<file path="config.mk">
export PLATFORM = ihp-sg13g2
export DESIGN_NAME = trap_ctrl
export DESIGN_NICKNAME = d
export VERILOG_FILES = /design/src/rtl/trap_pkg.sv /design/src/rtl/trap_target.sv /design/src/rtl/trap_ctrl.sv
export SDC_FILE = /design/constraint.sdc
export NUM_CORES = 1
export LEC_CHECK = 0
export ABC_AREA = 1
export CAP_MARGIN = 20
export CORE_UTILIZATION = 28
export DETAILED_ROUTE_END_ITERATION = 10
export DONT_BUFFER_PORTS = 1
export GPL_TIMING_DRIVEN = 0
export MAX_ROUTING_LAYER = Metal4
export PLACE_DENSITY = 0.43
export REMOVE_ABC_BUFFERS = 1
export SLEW_MARGIN = 20
export SYNTH_ARGS = -nofsm -noshare
export SYNTH_HDL_FRONTEND = slang
export SYNTH_SLANG_ARGS = --single-unit
</file>
<file path="constraint.sdc">
create_clock -name i_clk -period 2.8 [get_ports i_clk]
set_input_delay 0.56 -clock i_clk [delete_from_list [all_inputs] [get_ports i_clk]]
set_output_delay 0.56 -clock i_clk [all_outputs]
set_load 0.03 [all_outputs]
</file>
<file path="src/rtl/trap_pkg.sv">
// trap_pkg: shared types and constants for the machine-mode trap sequencer
package trap_pkg;
  localparam int XLEN = 64;
  typedef enum logic [1:0] {IDLE, DRAIN, COMMIT, REDIRECT} state_t;
  typedef enum logic [1:0] {TRAP, IRQ, RET} kind_t;
  localparam logic [3:0] CAUSE_ILLEGAL = 4'd2;
  localparam logic [3:0] CAUSE_BREAK = 4'd3;
  localparam logic [3:0] CAUSE_ECALL_M = 4'd11;
  localparam logic [XLEN-1:0] CAUSE_MTI = 64'h8000_0000_0000_0007;
  localparam logic [1:0] MTVEC_VECTORED = 2'b01;
endpackage

</file>
<file path="src/rtl/trap_target.sv">
// trap_target: redirect target for a trap, interrupt or mret
module trap_target
  import trap_pkg::*;
(
  input  logic [XLEN-1:0] mtvec,
  input  logic [XLEN-1:0] mepc,
  input  kind_t           kind,
  input  logic [XLEN-1:0] cause,
  output logic [XLEN-1:0] target
);
  logic [XLEN-1:0] base;
  logic            unused_cause;
  assign base = {mtvec[XLEN-1:2], 2'b00};
  assign unused_cause = ^cause[XLEN-1:XLEN-2];
  // vectored interrupts land at base + 4*code; the interrupt flag shifts out of the offset
  assign target = kind == RET ? mepc
                : kind == IRQ && mtvec[1:0] == MTVEC_VECTORED ? base + {cause[XLEN-3:0], 2'b00}
                : base;
endmodule

</file>
<file path="src/rtl/trap_ctrl.sv">
// trap_ctrl: machine-mode trap sequencer driving csrfile trap strobes and the fetch redirect
module trap_ctrl
  import trap_pkg::*;
(
  input  logic            i_clk,
  input  logic            i_reset,
  input  logic            i_exc_valid,
  input  logic [3:0]      i_exc_cause,
  input  logic [XLEN-1:0] i_exc_pc,
  input  logic            i_mret,
  input  logic [XLEN-1:0] i_next_pc,
  input  logic            i_pipe_idle,
  input  logic [XLEN-1:0] i_mtvec,
  input  logic [XLEN-1:0] i_mepc,
  input  logic [XLEN-1:0] i_mie,
  input  logic [XLEN-1:0] i_mip,
  input  logic            i_mstatus_mie,
  input  logic            i_halted,
  output logic [XLEN-1:0] o_mepc_data,
  output logic            o_mepc_we,
  output logic [XLEN-1:0] o_mcause_data,
  output logic            o_mcause_we,
  output logic            o_mie_clear,
  output logic            o_mie_restore,
  output logic            o_redirect_valid,
  output logic [XLEN-1:0] o_redirect_pc,
  input  logic            i_redirect_ack,
  output logic            o_stall
);
  state_t          state;
  kind_t           kind;
  logic            irq;
  logic            take_exc;
  logic [XLEN-1:0] target;
  logic            unused_csr;
  assign irq = i_mip[7] & i_mie[7] & i_mstatus_mie & ~i_halted;
  assign take_exc = i_exc_valid && (state == IDLE || state == DRAIN);
  assign unused_csr = ^{i_mip[XLEN-1:8], i_mip[6:0], i_mie[XLEN-1:8], i_mie[6:0]};
  trap_target u_target (
    .mtvec  (i_mtvec),
    .mepc   (i_mepc),
    .kind   (kind),
    .cause  (o_mcause_data),
    .target (target)
  );
  // strobes are raised on entry to COMMIT so csrfile sees them for exactly that cycle
  always_ff @(posedge i_clk or negedge i_reset) begin
    if (!i_reset) begin
      state            <= IDLE;
      kind             <= TRAP;
      o_stall          <= 1'b0;
      o_mepc_we        <= 1'b0;
      o_mcause_we      <= 1'b0;
      o_mie_clear      <= 1'b0;
      o_mie_restore    <= 1'b0;
      o_mepc_data      <= '0;
      o_mcause_data    <= '0;
      o_redirect_valid <= 1'b0;
      o_redirect_pc    <= '0;
    end else begin
      o_mepc_we     <= 1'b0;
      o_mcause_we   <= 1'b0;
      o_mie_clear   <= 1'b0;
      o_mie_restore <= 1'b0;
      if (take_exc) begin
        kind          <= TRAP;
        o_mcause_data <= {{(XLEN-4){1'b0}}, i_exc_cause};
        o_mepc_data   <= {i_exc_pc[XLEN-1:1], 1'b0};
        o_mepc_we     <= 1'b1;
        o_mcause_we   <= 1'b1;
        o_mie_clear   <= 1'b1;
        o_stall       <= 1'b1;
        state         <= COMMIT;
      end else begin
        case (state)
          IDLE:
            if (i_mret) begin
              kind          <= RET;
              o_mie_restore <= 1'b1;
              o_stall       <= 1'b1;
              state         <= COMMIT;
            end else if (irq) begin
              kind    <= IRQ;
              o_stall <= 1'b1;
              state   <= DRAIN;
            end
          DRAIN:
            if (!irq) begin
              o_stall <= 1'b0;
              state   <= IDLE;
            end else if (i_pipe_idle) begin
              o_mcause_data <= CAUSE_MTI;
              o_mepc_data   <= {i_next_pc[XLEN-1:1], 1'b0};
              o_mepc_we     <= 1'b1;
              o_mcause_we   <= 1'b1;
              o_mie_clear   <= 1'b1;
              state         <= COMMIT;
            end
          COMMIT: begin
            o_redirect_valid <= 1'b1;
            o_redirect_pc    <= target;
            state            <= REDIRECT;
          end
          REDIRECT:
            if (i_redirect_ack) begin
              o_redirect_valid <= 1'b0;
              o_stall          <= 1'b0;
              state            <= IDLE;
            end
          default: state <= IDLE;
        endcase
      end
    end
  end
endmodule

</file>
==> key figures, run 1 <==
Floorplanning
  – Tap cell count: 0
  – Floorplan core area: 52250 µm²
  – Initial core utilization: around 29%
  – Die height: 266.0 µm
  – Ports: slightly below 600
  – Num rows: 60
  – Die area: ~70000 µm²
  – Die Width: ~270 µm

Routing
  – Initial DRC count: between 400 and 500
  – Final ANT Viol Nets: 0
  – WL/cell: just over 40 µm
  – Metal4 WL: between 500 and 600 µm
  – Residual DRC count: 0
  – Metal2 WL: 22730 µm
  – Routed wl Metal3: 24740 µm
  – TritonRoute pass-1 iters: 4
  – Final wirelength: about 48000 µm
  – Vias/cell: 6.372
  – Via count: 7512

Logic synthesis
  – Synthesized area: between 10000 and 15000 µm²
  – Seq/Total Area, Yosys: between 40% and 50%
  – Largest area contributor in the netlist: dfrbpq_1
  – Synth top area cells: dfrbpq_1, o21ai_1, a21oi_1
  – Cells after Synth: ~1100
  – Yosys reg bits: 140
  – Synth warn: 1
  – Synth unique cells: 31
  – Top-area cell type share of the netlist area: between 40% and 50%
  – Syn_area_per_cell: roughly 14 µm²

Critical path
  – Critical Path End Type: flop
  – FF-to-FF Start: o_mcause_data[0]
  – CP max FO: 4
  – Worst-path cell chain: nand2_2 -> inv_1 -> nor2b_2 -> nand2_2 -> nand3_1 -> nand4_1 -> nor4_1 -> nand4_1 -> nor3_1 -> nand3_1 -> nor2_1 -> nand3b_1 -> nand2b_1 -> nand2_1
  – Critical Path RT: roughly 3.1 ns
  – Critical path arrival: 2.80 ns
  – FF-to-FF setup slack: 0.25 ns
  – Worst-case reg-to-reg path depth: 14
  – CP startpoint kind: flop
  – Max incr delay on CP: ~0.37 ns
  – Setup CP Type: reg -> reg
  – Slowest-stage cell, CP: nor4_1
  – R2r endpoint: o_redirect_pc[63]

Place
  – HPWL after DPL: around 40000 µm
  – Routability cong.: 0.7510
  – Port Buffer Count: 0

Global route
  – GRT Util Overall: between 10% and 20%
  – Total grt overflow: 0
  – First-pass GRT wire length: between 60000 and 70000 µm
  – Initial antenna violation count: 0
  – Vias in the first global route: roughly 8100
  – Largest net degree at the start of global routing: approximately 140

Timing
  – Max-fanout violation count: 1
  – Min Hold Slack: 0.3024 ns
  – RSZ-0062 raised after global routing: no
  – Final Max Tran Viols: 0
  – Final setup viols: 0
  – Peak Freq: 392.6 MHz
  – Slew @ Worst Pin: around 0.42 ns
  – Slew headroom: between 80 and 90%
  – Worst Skew: approximately 0.0065 ns
  – Final TNS setup: 0 ns
  – Final critical-path required period: about 2.5 ns
  – Final Hold Fails: 0
  – Final period util: 90.97%

Finish
  – Proportion of layout cells with a drive suffix above 1: slightly above 6%
  – # diodes: 0
  – Commonest non-fill, non-tap cells in the layout: o21ai_1, dfrbpq_1, inv_1, a21oi_1, nor2_1
  – Most common cell after layout, fill and taps aside: o21ai_1
  – Fin nets: ~1600
  – Syn-to-layout area delta: 11.97%
  – Filler instances: approximately 3500

Clock tree
  – Clk root buf: buf_8
  – Clock slew at reported path FFs: approximately 0.03 ns
  – Worst-Skew Late Latency: ~0.37 ns
  – CTS tree: built
  – CTS H-Tree Depth: 5
  – CTS buffer count: 49
  – CTS Sinks: 140
  – Max clock buf depth: 3

Power and ir drop
  – P per Cell Area: ~600 nW/µm²
  – Leakage: 2.289 µW
  – Peak supply drop: about 11 mV
  – Final Total Pwr: 9751 µW

Run
  – Max-cap violations: 0

Status
  – Failing checks: fanout limit
  – Status: complete, but fails checks

Worst hold path
  – Worst min-delay path category: in -> async
==> critical path, delay by kind of cell, from the launching register on <==
| family | cells | cell delay [ns] |
|---|---|---|
| buffers and inverters | 1 | 0.04 |
| AND/OR/NAND/NOR | 13 | 2.07 |
| flip-flops | 1 | 0.33 |
==> layer usage <==
layer	share of wire (%)	GRT usage (%)	up-vias
Metal1	-	-	3801
Metal5	0	-	-
Metal4	1.0	0	0
Metal2	47	18.68	3614
Metal3	52	15.74	97
==> stage by stage <==
step / setup WS (ns) / util, % / area (µm²) / instances
floorplan: -2.580 / - / 14490 / 1029
detailed placement: -0.3508 / 28.88 / 15090 / 1112
finish: 0.2530 / 32.03 / 16740 / 1179
global route: 0.02839 / 32.03 / 16740 / 1179
global placement: -3.970 / 27.72 / 14490 / 1029
CTS: 0.005893 / 31.90 / 16670 / 1173
==> cells by family (layout without fill, tap and decap cells) <==
| family | count (synthesis) | in the layout | share of synthesized area [%] |
|---|---|---|---|
| other | 1 | 60 | 0.04856 |
| and+or+nand+nor | 392 | 392 | 22.14 |
| AOI/OAI and AO/OA | 303 | 303 | 19.03 |
| buffers and inverters | 218 | 250 | 9.591 |
| DFF | 140 | 140 | 45.89 |
| xor gates and xnor gates | 34 | 34 | 3.302 |
==> cell type report <==
cell class	count	area [µm²]	share of cell area [%]
Sequential cell	140	6858	40.98
Multi-Input combinational cell	729	6652	39.74
Clock inverter	12	65.32	0.3903
Inverter	100	544.3	3.252
Clock buffer	49	1504	8.987
Tie cell	60	435.5	2.602
Timing Repair Buffer	89	676.8	4.044
==> how the worst max path moves through the flow <==
stage / cells after the start / slack (ns) / startpoint / to
floorplan: 6 / -2.58 / i_exc_valid / o_mcause_data[0]
global placement: 6 / -3.97 / i_exc_valid / o_mcause_data[0]
detailed placement: 14 / -0.35 / state[1] / o_redirect_pc[24]
CTS: 15 / 0.006 / state[1] / o_redirect_pc[18]
global route: 13 / 0.03 / o_mcause_data[0] / o_redirect_pc[47]
finish: 14 / 0.25 / o_mcause_data[0] / o_redirect_pc[63]
==> synthesized netlist by cell type (all sizes together) <==
library cell,n
a22oi,35
nand2,102
nand3,36
nor2,100
nor4,12
xor2,13
nand4,11
a21o,6
inv,100
nor3,35
dfrbpq,140
buf,117
a21oi,112
or2,1
and4,1
nor2b,7
xnor2,21
and3,1
nand2b,75
and2,8
tielo,1
nand3b,3
o21ai,148
a221oi,2
dlygate4sd2,1
==> report_power, final <==
group / total (µW) / switching (µW) / internal [µW]
Combinational: 1850 / 1190 / 658
Clock: 2500 / 796 / 1710
Sequential: 5400 / 1380 / 4020
Total: 9750 / 3370 / 6380
==> what timing repair did <==
action	in CTS	in global routing
setup buffers	0	6
gates resized for setup	5	5
pin swaps	0	2
setup endpoints to repair	32	25
hold buffers	0	0
==> sequential cells by signal (all words and copies together) (netlist names) <==
signal            cells
o_redirect_pc        64
o_stall               1
o_redirect_valid      1
o_mie_restore         1
o_mcause_data         5
o_mie_clear           1
state                 2
o_mepc_data          63
kind                  2
(Power assumes the default switching activity.)
==> run 2, diff against run 1 <==
- ABC_AREA: 1 -> not set
==> run 2 against run 1 <==
Against the previous run:
- the run still ends with fanout limit unresolved
- area after synthesis decreased by 1.1%
- wire length increased by 1.4%
- sequential share of layout area increased by 0.87 points
- final cell count decreased by 8.7%
- first-iteration DRC count decreased by 22%
- critical path type is now in -> reg
- power increased by 0.59%
- synthesized cell count decreased by 8.5%
- non-clock buffer count increased by 11
- register-to-register slack improved by 0.33 ns
- count of clock-buffer cells in the layout unchanged
- combinational power about the same
- clock skew increased by 0.0014 ns
==> key figures, run 2 <==
Status
  – Status: complete, but fails checks
  – Failing checks: fanout limit

Floorplanning
  – Ports: 594 (unchanged)
  – Die Width: 264.8 µm (-0.47%)
  – Die area: 70120 µm² (-0.94%)
  – Num rows: 60 (unchanged)
  – Initial core utilization: 28.41% (-0.19 points)
  – Floorplan core area: 52040 µm² (-0.42%)
  – Die height: 264.8 µm (-0.47%)
  – Tap cell count: 0 (unchanged)

Timing
  – Slew @ Worst Pin: 0.6425 ns (+0.2239 ns)
  – Slew headroom: 74.37% (-8.9 points)
  – Peak Freq: 425.0 MHz (+8.3%)
  – Final Hold Fails: 0 (unchanged)
  – Final period util: 84.03% (-6.9 points)
  – RSZ-0062 raised after global routing: no
  – Final critical-path required period: 2.353 ns (-0.1943 ns)
  – Final setup viols: 0 (unchanged)
  – Max-fanout violation count: 1 (unchanged)
  – Worst Skew: 0.007935 ns (+0.001388 ns)
  – PnR worst setup slack: 0.4472 ns (+0.1943 ns)
  – Final Max Tran Viols: 0 (unchanged)

Clock tree
  – Worst-Skew Late Latency: 0.37 ns (about the same)
  – Post-cts sizing count: 0 (-5)
  – Postcts setup bufs: 0 (unchanged)
  – Clock slew at reported path FFs: 0.03 ns (about the same)
  – Max clock buf depth: 3 (unchanged)
  – CTS buffer count: 49 (unchanged)
  – CTS Sinks: 140 (unchanged)
  – # hold bufs at CTS: 0 (unchanged)
  – Clk root buf: buf_8
  – CTS tree: built
  – CTS H-Tree Depth: 5 (unchanged)

Routing
  – WL/cell: 45.22 µm (+11%)
  – Initial DRC count: 324 (-22%)
  – Final wirelength: 48660 µm (+1.4%)
  – TritonRoute pass-1 iters: 4 (unchanged)
  – Final ANT Viol Nets: 0 (unchanged)
  – Residual DRC count: 0 (unchanged)
  – Via count: 7085 (-5.7%)
  – Vias/cell: 6.585 (+3.3%)

Logic synthesis
  – Yosys reg bits: 140 (unchanged)
  – XOR/XNOR Fraction of Synth Area: 4.615% (+1.3 points)
  – Largest family of logic cells by synthesized area: simple AND/OR/NAND/NOR gates
  – Largest area contributor in the netlist: dfrbpq_1
  – Seq/Total Area, Yosys: 46.39% (+0.50 points)
  – Commonest cells post-synth: dfrbpq_1, a21oi_1, buf_1, nor2_1, o21ai_1
  – Synthesized area: 14790 µm² (-1.1%)
  – Post-synthesis compound-gate area fraction: 17.47% (-1.6 points)
  – Synth unique cells: 31 (unchanged)
  – Count leader, synth: dfrbpq_1
  – Multiplexer share of the synthesized area: 1.718% (+1.7 points)
  – Cells after Synth: 995 (-8.5%)
  – Syn_area_per_cell: 14.86 µm² (+8.2%)
  – Post-synthesis simple-gate area fraction: 21.02% (-1.1 points)
  – Synth warn: 1 (unchanged)
  – Top-area cell type share of the netlist area: 46.39% (+0.50 points)
  – Predominant post-synthesis flop cell: dfrbpq_1
  – Synth top area cells: dfrbpq_1, a21oi_1, buf_1

Power and ir drop
  – Final Total Pwr: 9809 µW (+0.59%)
  – Leakage: 2.302 µW (+0.55%)
  – Peak supply drop: 3.540 mV (-68%)
  – P per Cell Area: 598.5 nW/µm² (+2.7%)

Critical path
  – Critical Path RT: 3.05 ns (about the same)
  – CP startpoint kind: primary input
  – Critical path arrival: 2.60 ns (-0.20 ns)
  – CP max FO: 8 (+4)
  – Worst-case reg-to-reg path depth: 12 (-2)
  – Critical Path End Type: flop
  – Setup CP Type: in -> reg

Finish
  – Most common cell after layout, fill and taps aside: dfrbpq_1
  – Biggest regs: o_redirect_pc (64), o_mepc_data (63), o_mcause_data (5)
  – Commonest non-fill, non-tap cells in the layout: dfrbpq_1, a21oi_1, buf_1
  – Fin nets: 1462 (-6.6%)
  – Reg with most FFs: o_redirect_pc
  – Filler instances: 3479 (-0.63%)
  – Syn-to-layout area delta: 10.84%
  – Proportion of layout cells with a drive suffix above 1: 5.019% (-1.2 points)
  – # diodes: 0 (unchanged)
  – Max reg flops: 64 (unchanged)

Worst hold path
  – Worst min-delay path category: in -> reg
  – Hold depth: 1

Global route
  – GRT Metal3 Usage: 15.85% (+0.11 points)
  – GR peak layer: Metal2
  – Largest net degree at the start of global routing: 141 (unchanged)
  – First-pass GRT wire length: 66150 µm (-0.34%)
  – Initial antenna violation count: 0 (unchanged)
  – Total grt overflow: 0 (unchanged)
  – Metal4 usage: 0.09829% (+0.098 points)
  – Vias in the first global route: 7449 (-7.7%)
  – Metal2 usage: 19.11% (+0.43 points)
  – GRT Util Overall: 12.02% (+0.21 points)

Place
  – Dpl ws: -0.03403 ns (+0.3168 ns)
  – Routability cong.: 0.7588 (+1.0%)
  – HPWL after DPL: 39190 µm (+0.12%)
  – Port Buffer Count: 0 (unchanged)

Run
  – Max-cap violations: 0 (unchanged)
-- run 2: power breakdown --
group          switching [µW]  internal (µW)
Sequential               1380           4030
Clock                     813           1710
Combinational            1090            784
-- run 2: layer usage --
metal | share of wire [%] | wire, µm | vias to the layer above
Metal1 | - | - | 3606
Metal2 | 47 | 23100 | 3399
Metal5 | 0 | 0 | -
Metal3 | 51 | 24870 | 80
Metal4 | 1.4 | 697 | 0
-- run 2: kinds of logic after synthesis --
logic type      count (synthesis)
compound gates                270
xor+xnor                       47
other cells                     1
buf+inv                       170
simple gates                  353
mux                            14
flops                         140
-- run 2: final cells by class --
type | instances | area [µm²] | share of cell area (%)
clock buffer | 49 | 1504 | 9.178
tie | 60 | 435.5 | 2.657
sequential | 140 | 6858 | 41.85
inverter | 31 | 168.7 | 1.030
multi-input combinational | 684 | 6630 | 40.46
timing repair buffer | 100 | 725.8 | 4.429
clock inverter | 12 | 65.32 | 0.3986
-- run 2: worst max-delay path: stages --
cell	delay, ns
nand3_1	0.27
nor3_2	0.42
nand3_1	0.23
buf_1	0.18
buf_1	0.17
buf_1	0.16
buf_1	0.18
nor4_1	0.22
xnor2_1	0.14
o21ai_1	0.07
-- run 2: final timing paths --
check,slack (ns),startpoint,to
setup / recovery,0.45,i_mtvec[17],o_redirect_pc[53]
hold / removal,0.27,i_exc_valid,o_mie_restore
setup reg to reg,0.58,state[0],o_redirect_pc[38]
hold reg to reg,0.31,state[1],o_mie_restore
max in group asynchronous,2.36,i_reset,o_mepc_data[15]
min in group asynchronous,0.30,i_reset,o_redirect_pc[53]
-- run 2: metrics by stage --
stage               TNS (ns)  instances  hold slack (ns)  cell area (µm²)  utilization (%)
finish                     0       1076           0.2685            16390            31.49
global route               0       1076           0.2479            16390            31.49
CTS                        0       1076           0.2565            16390            31.49
detailed placement   -0.1297       1015           0.3019            14820            28.48
global placement     -468.06        915           0.3280            14090            27.08
floorplan            -185.04        915           0.2910            14090                -
==> run 3, diff against run 2 <==
- ABC_AREA: not set -> 1
- PLACE_DENSITY: 0.43 -> 0.45
- clock period: 2.8 -> 2 ns (I/O delays scaled with it)
==> run 3 against run 2 <==
Against the previous run:
- the run ends with fanout limit, setup timing unresolved
- final area is 7.0% higher
- highest routed layer unchanged
- clock power increased by 39%
- register-to-register slack got worse by 0.80 ns
==> key figures, run 3 (synthesis gave the netlist of run 1 again) <==
Power and ir drop
  – P per Cell Area: 790.1 nW/µm² (+32%)
  – Clock share of power: 25.3% (-0.4 points)
  – Net Switching: 4783 µW (+46%)
  – Internal power: 9064 µW (+39%)
  – Sw frac: 34.54% (+1.0 points)
  – Sequential share of power: 54.6% (-0.6 points)
  – Comb power frac: 20.1% (+1.0 points)
  – Leakage: 2.245 µW (-2.5%)
  – Peak supply drop: 12.68 mV (+260%)

Routing
  – Via count: 7850 (+11%)
  – TritonRoute pass-1 iters: 4 (unchanged)
  – Final ANT Viol Nets: 0 (unchanged)
  – Final wirelength: 48920 µm (+0.54%)
  – Vias/cell: 6.315 (-4.1%)
  – WL/cell: 39.36 µm (-13%)
  – Residual DRC count: 0 (unchanged)
  – Initial DRC count: 387 (+19%)

Floorplanning
  – Initial core utilization: 28.60% (+0.19 points)
  – Ports: 594 (unchanged)
  – Floorplan core area: 52250 µm² (+0.42%)
  – Die Width: 266.0 µm (+0.47%)
  – Num rows: 60 (unchanged)
  – Die height: 266.0 µm (+0.47%)
  – Tap cell count: 0 (unchanged)
  – Die area: 70780 µm² (+0.95%)

Global route
  – GRT Util Overall: 11.90% (-0.11 points)
  – Vias in the first global route: 8132 (+9.2%)
  – Largest net degree at the start of global routing: 141 (unchanged)
  – Total grt overflow: 0 (unchanged)
  – Initial antenna violation count: 0 (unchanged)
  – First-pass GRT wire length: 66990 µm (+1.3%)

Run
  – Max-cap violations: 0 (unchanged)

Finish
  – Fin nets: 1629 (+11%)
  – Filler instances: 3501 (+0.63%)
  – Core Util, Final: 33.54% (+2.0 points)
  – Most common cell after layout, fill and taps aside: o21ai_1
  – # diodes: 0 (unchanged)
  – Reg with most FFs: o_redirect_pc
  – Syn-to-layout area delta: 17.26%
  – Max reg flops: 64 (unchanged)
  – Commonest non-fill, non-tap cells in the layout: o21ai_1, dfrbpq_1, buf_1
  – Biggest regs: o_redirect_pc (64), o_mepc_data (63), o_mcause_data (5)
  – Proportion of layout cells with a drive suffix above 1: 11.34% (+6.3 points)
  – Design area: 17530 µm² (+7.0%)

Clock tree
  – Max clock buf depth: 3 (unchanged)
  – CTS buffer count: 49 (unchanged)
  – CTS tree: built
  – Clock slew at reported path FFs: 0.03 ns (about the same)
  – Clk root buf: buf_8
  – CTS Sinks: 140 (unchanged)
  – CTS H-Tree Depth: 5 (unchanged)
  – Worst-Skew Late Latency: 0.37 ns (about the same)

Place
  – Area of placed instances: 15100 µm² (+1.9%)
  – Dpl ws: -0.8944 ns (-0.8604 ns)
  – HPWL after DPL: 39180 µm (about the same)
  – Routability cong.: 0.7509 (-1.0%)
  – Port Buffer Count: 0 (unchanged)

Timing
  – Max-fanout violation count: 1 (unchanged)
  – Final period util: 111.2%
  – Slew @ Worst Pin: 0.3899 ns (-0.2527 ns)
  – RSZ-0062 raised after global routing: yes
  – Peak Freq: 449.7 MHz
  – PnR worst setup slack: -0.2239 ns (-0.6711 ns)
  – Final TNS setup: -1.202 ns (-1.202 ns)
  – Final Max Tran Viols: 0 (unchanged)
  – Final setup viols: 13 (+13)
  – Final Hold Fails: 0 (unchanged)
  – Worst Skew: 0.01565 ns (+0.007716 ns)
  – Slew headroom: 84.45% (+10 points)
  – Final critical-path required period: 2.224 ns

Worst hold path
  – Hold depth: 2 (+1)
  – Worst min-delay path category: in -> reg

Status
  – Status: complete, but fails checks
  – Failing checks: fanout limit, setup timing

Critical path
  – Worst-path cell chain: nand2_2 -> inv_2 -> nor2b_2 -> nand2_2 -> nand3_1 -> buf_1 -> nand4_1 -> nor4_2 -> buf_1 -> nand4_1 -> buf_2 -> nor3_2 -> buf_1 -> xnor2_1 -> a21oi_1 -> o21ai_1 -> o21ai_1
  – Critical path arrival: 2.47 ns (-0.13 ns)
  – Critical Path RT: 2.25 ns (-0.80 ns)
  – Worst-case reg-to-reg path depth: 17 (+5)
  – Setup CP Type: reg -> reg
  – CP max FO: 4 (-4)
  – Critical Path End Type: flop
  – Max incr delay on CP: 0.27 ns (-0.15 ns)
  – CP startpoint kind: flop
  – Top cell by count, worst path: buf_1
  – Slowest-stage cell, CP: dfrbpq_2
## run 3: changes by cell type in the layout (fill, tap and decap cells not counted), moves of 28 or more
cell      previous run  this run
o21ai_1             66       148
a22oi_1             63        35
nor2b_1             65         4
a21oi_1            135       102
nand2b_1             9        75
inv_1               43       106
nor4_1              39         9
## run 3: path summary, 6_finish.rpt
kind                                       start                end  slack, ns
worst max-delay path            o_mcause_data[0]  o_redirect_pc[51]      -0.22
worst min-delay path              i_exc_cause[3]   o_mcause_data[3]       0.13
worst max register to register  o_mcause_data[0]  o_redirect_pc[51]      -0.22
worst min register to register           kind[0]            kind[0]       0.34
max in group asynchronous                i_reset    o_mepc_data[28]       1.74
min in group asynchronous                i_reset  o_redirect_pc[62]       0.15
## run 3: area by class of cell
cell class,count,area (µm²),area share [%]
Clock buffer,49,1504,8.582
Clock inverter,12,65.32,0.3727
Inverter,100,566.1,3.230
Multi-Input combinational cell,729,6840,39.03
Sequential cell,140,6866,39.17
Tie cell,60,435.5,2.484
Timing Repair Buffer,153,1250,7.132
## run 3: what timing repair did
item | in CTS | in global routing
endpoints found under the setup margin | 63 | 58
gates resized for setup | 41 | 47
gates cloned | 0 | 0
setup buffers | 44 | 34
hold buffers | 0 | 0
pin swaps | 15 | 42
hold endpoints to repair | 0 | 0
## run 3: routing by layer
layer	vias to the layer above	GRT usage, %	routed length [µm]
Metal1	3933	-	-
Metal2	3797	18.86	22980
Metal3	120	15.83	25050
Metal4	0	0.03041	893
Metal5	-	-	0
## run 3: critical path, delay by kind of cell (launching register included)
| kind | cells | cell delay [ns] |
|---|---|---|
| buf+inv | 5 | 0.50 |
| simple gates | 8 | 1.04 |
| xor+xnor | 1 | 0.09 |
| compound gates | 3 | 0.19 |
| flops | 1 | 0.27 |
## run 3: through the flow
step | std cells | power (µW) | hold slack (ns)
3_3_place_gp | 1029 | 10210 | 0.3210
2_1_floorplan | 1029 | 9026 | 0.2922
5_1_grt | 1243 | 14600 | 0.06965
3_5_place_dp | 1114 | 10210 | 0.3257
4_1_cts | 1216 | 13880 | 0.1099
6_report | 1243 | 13850 | 0.1336
## run 3: power by group through the flow
stage	Clock, µW	Combinational (µW)	Sequential [µW]
4_1_cts	3550	2710	7620
3_3_place_gp	0	2560	7650
2_1_floorplan	0	1850	7180
5_1_grt	3730	3170	7710
3_5_place_dp	0	2590	7620
6_report	3510	2780	7560
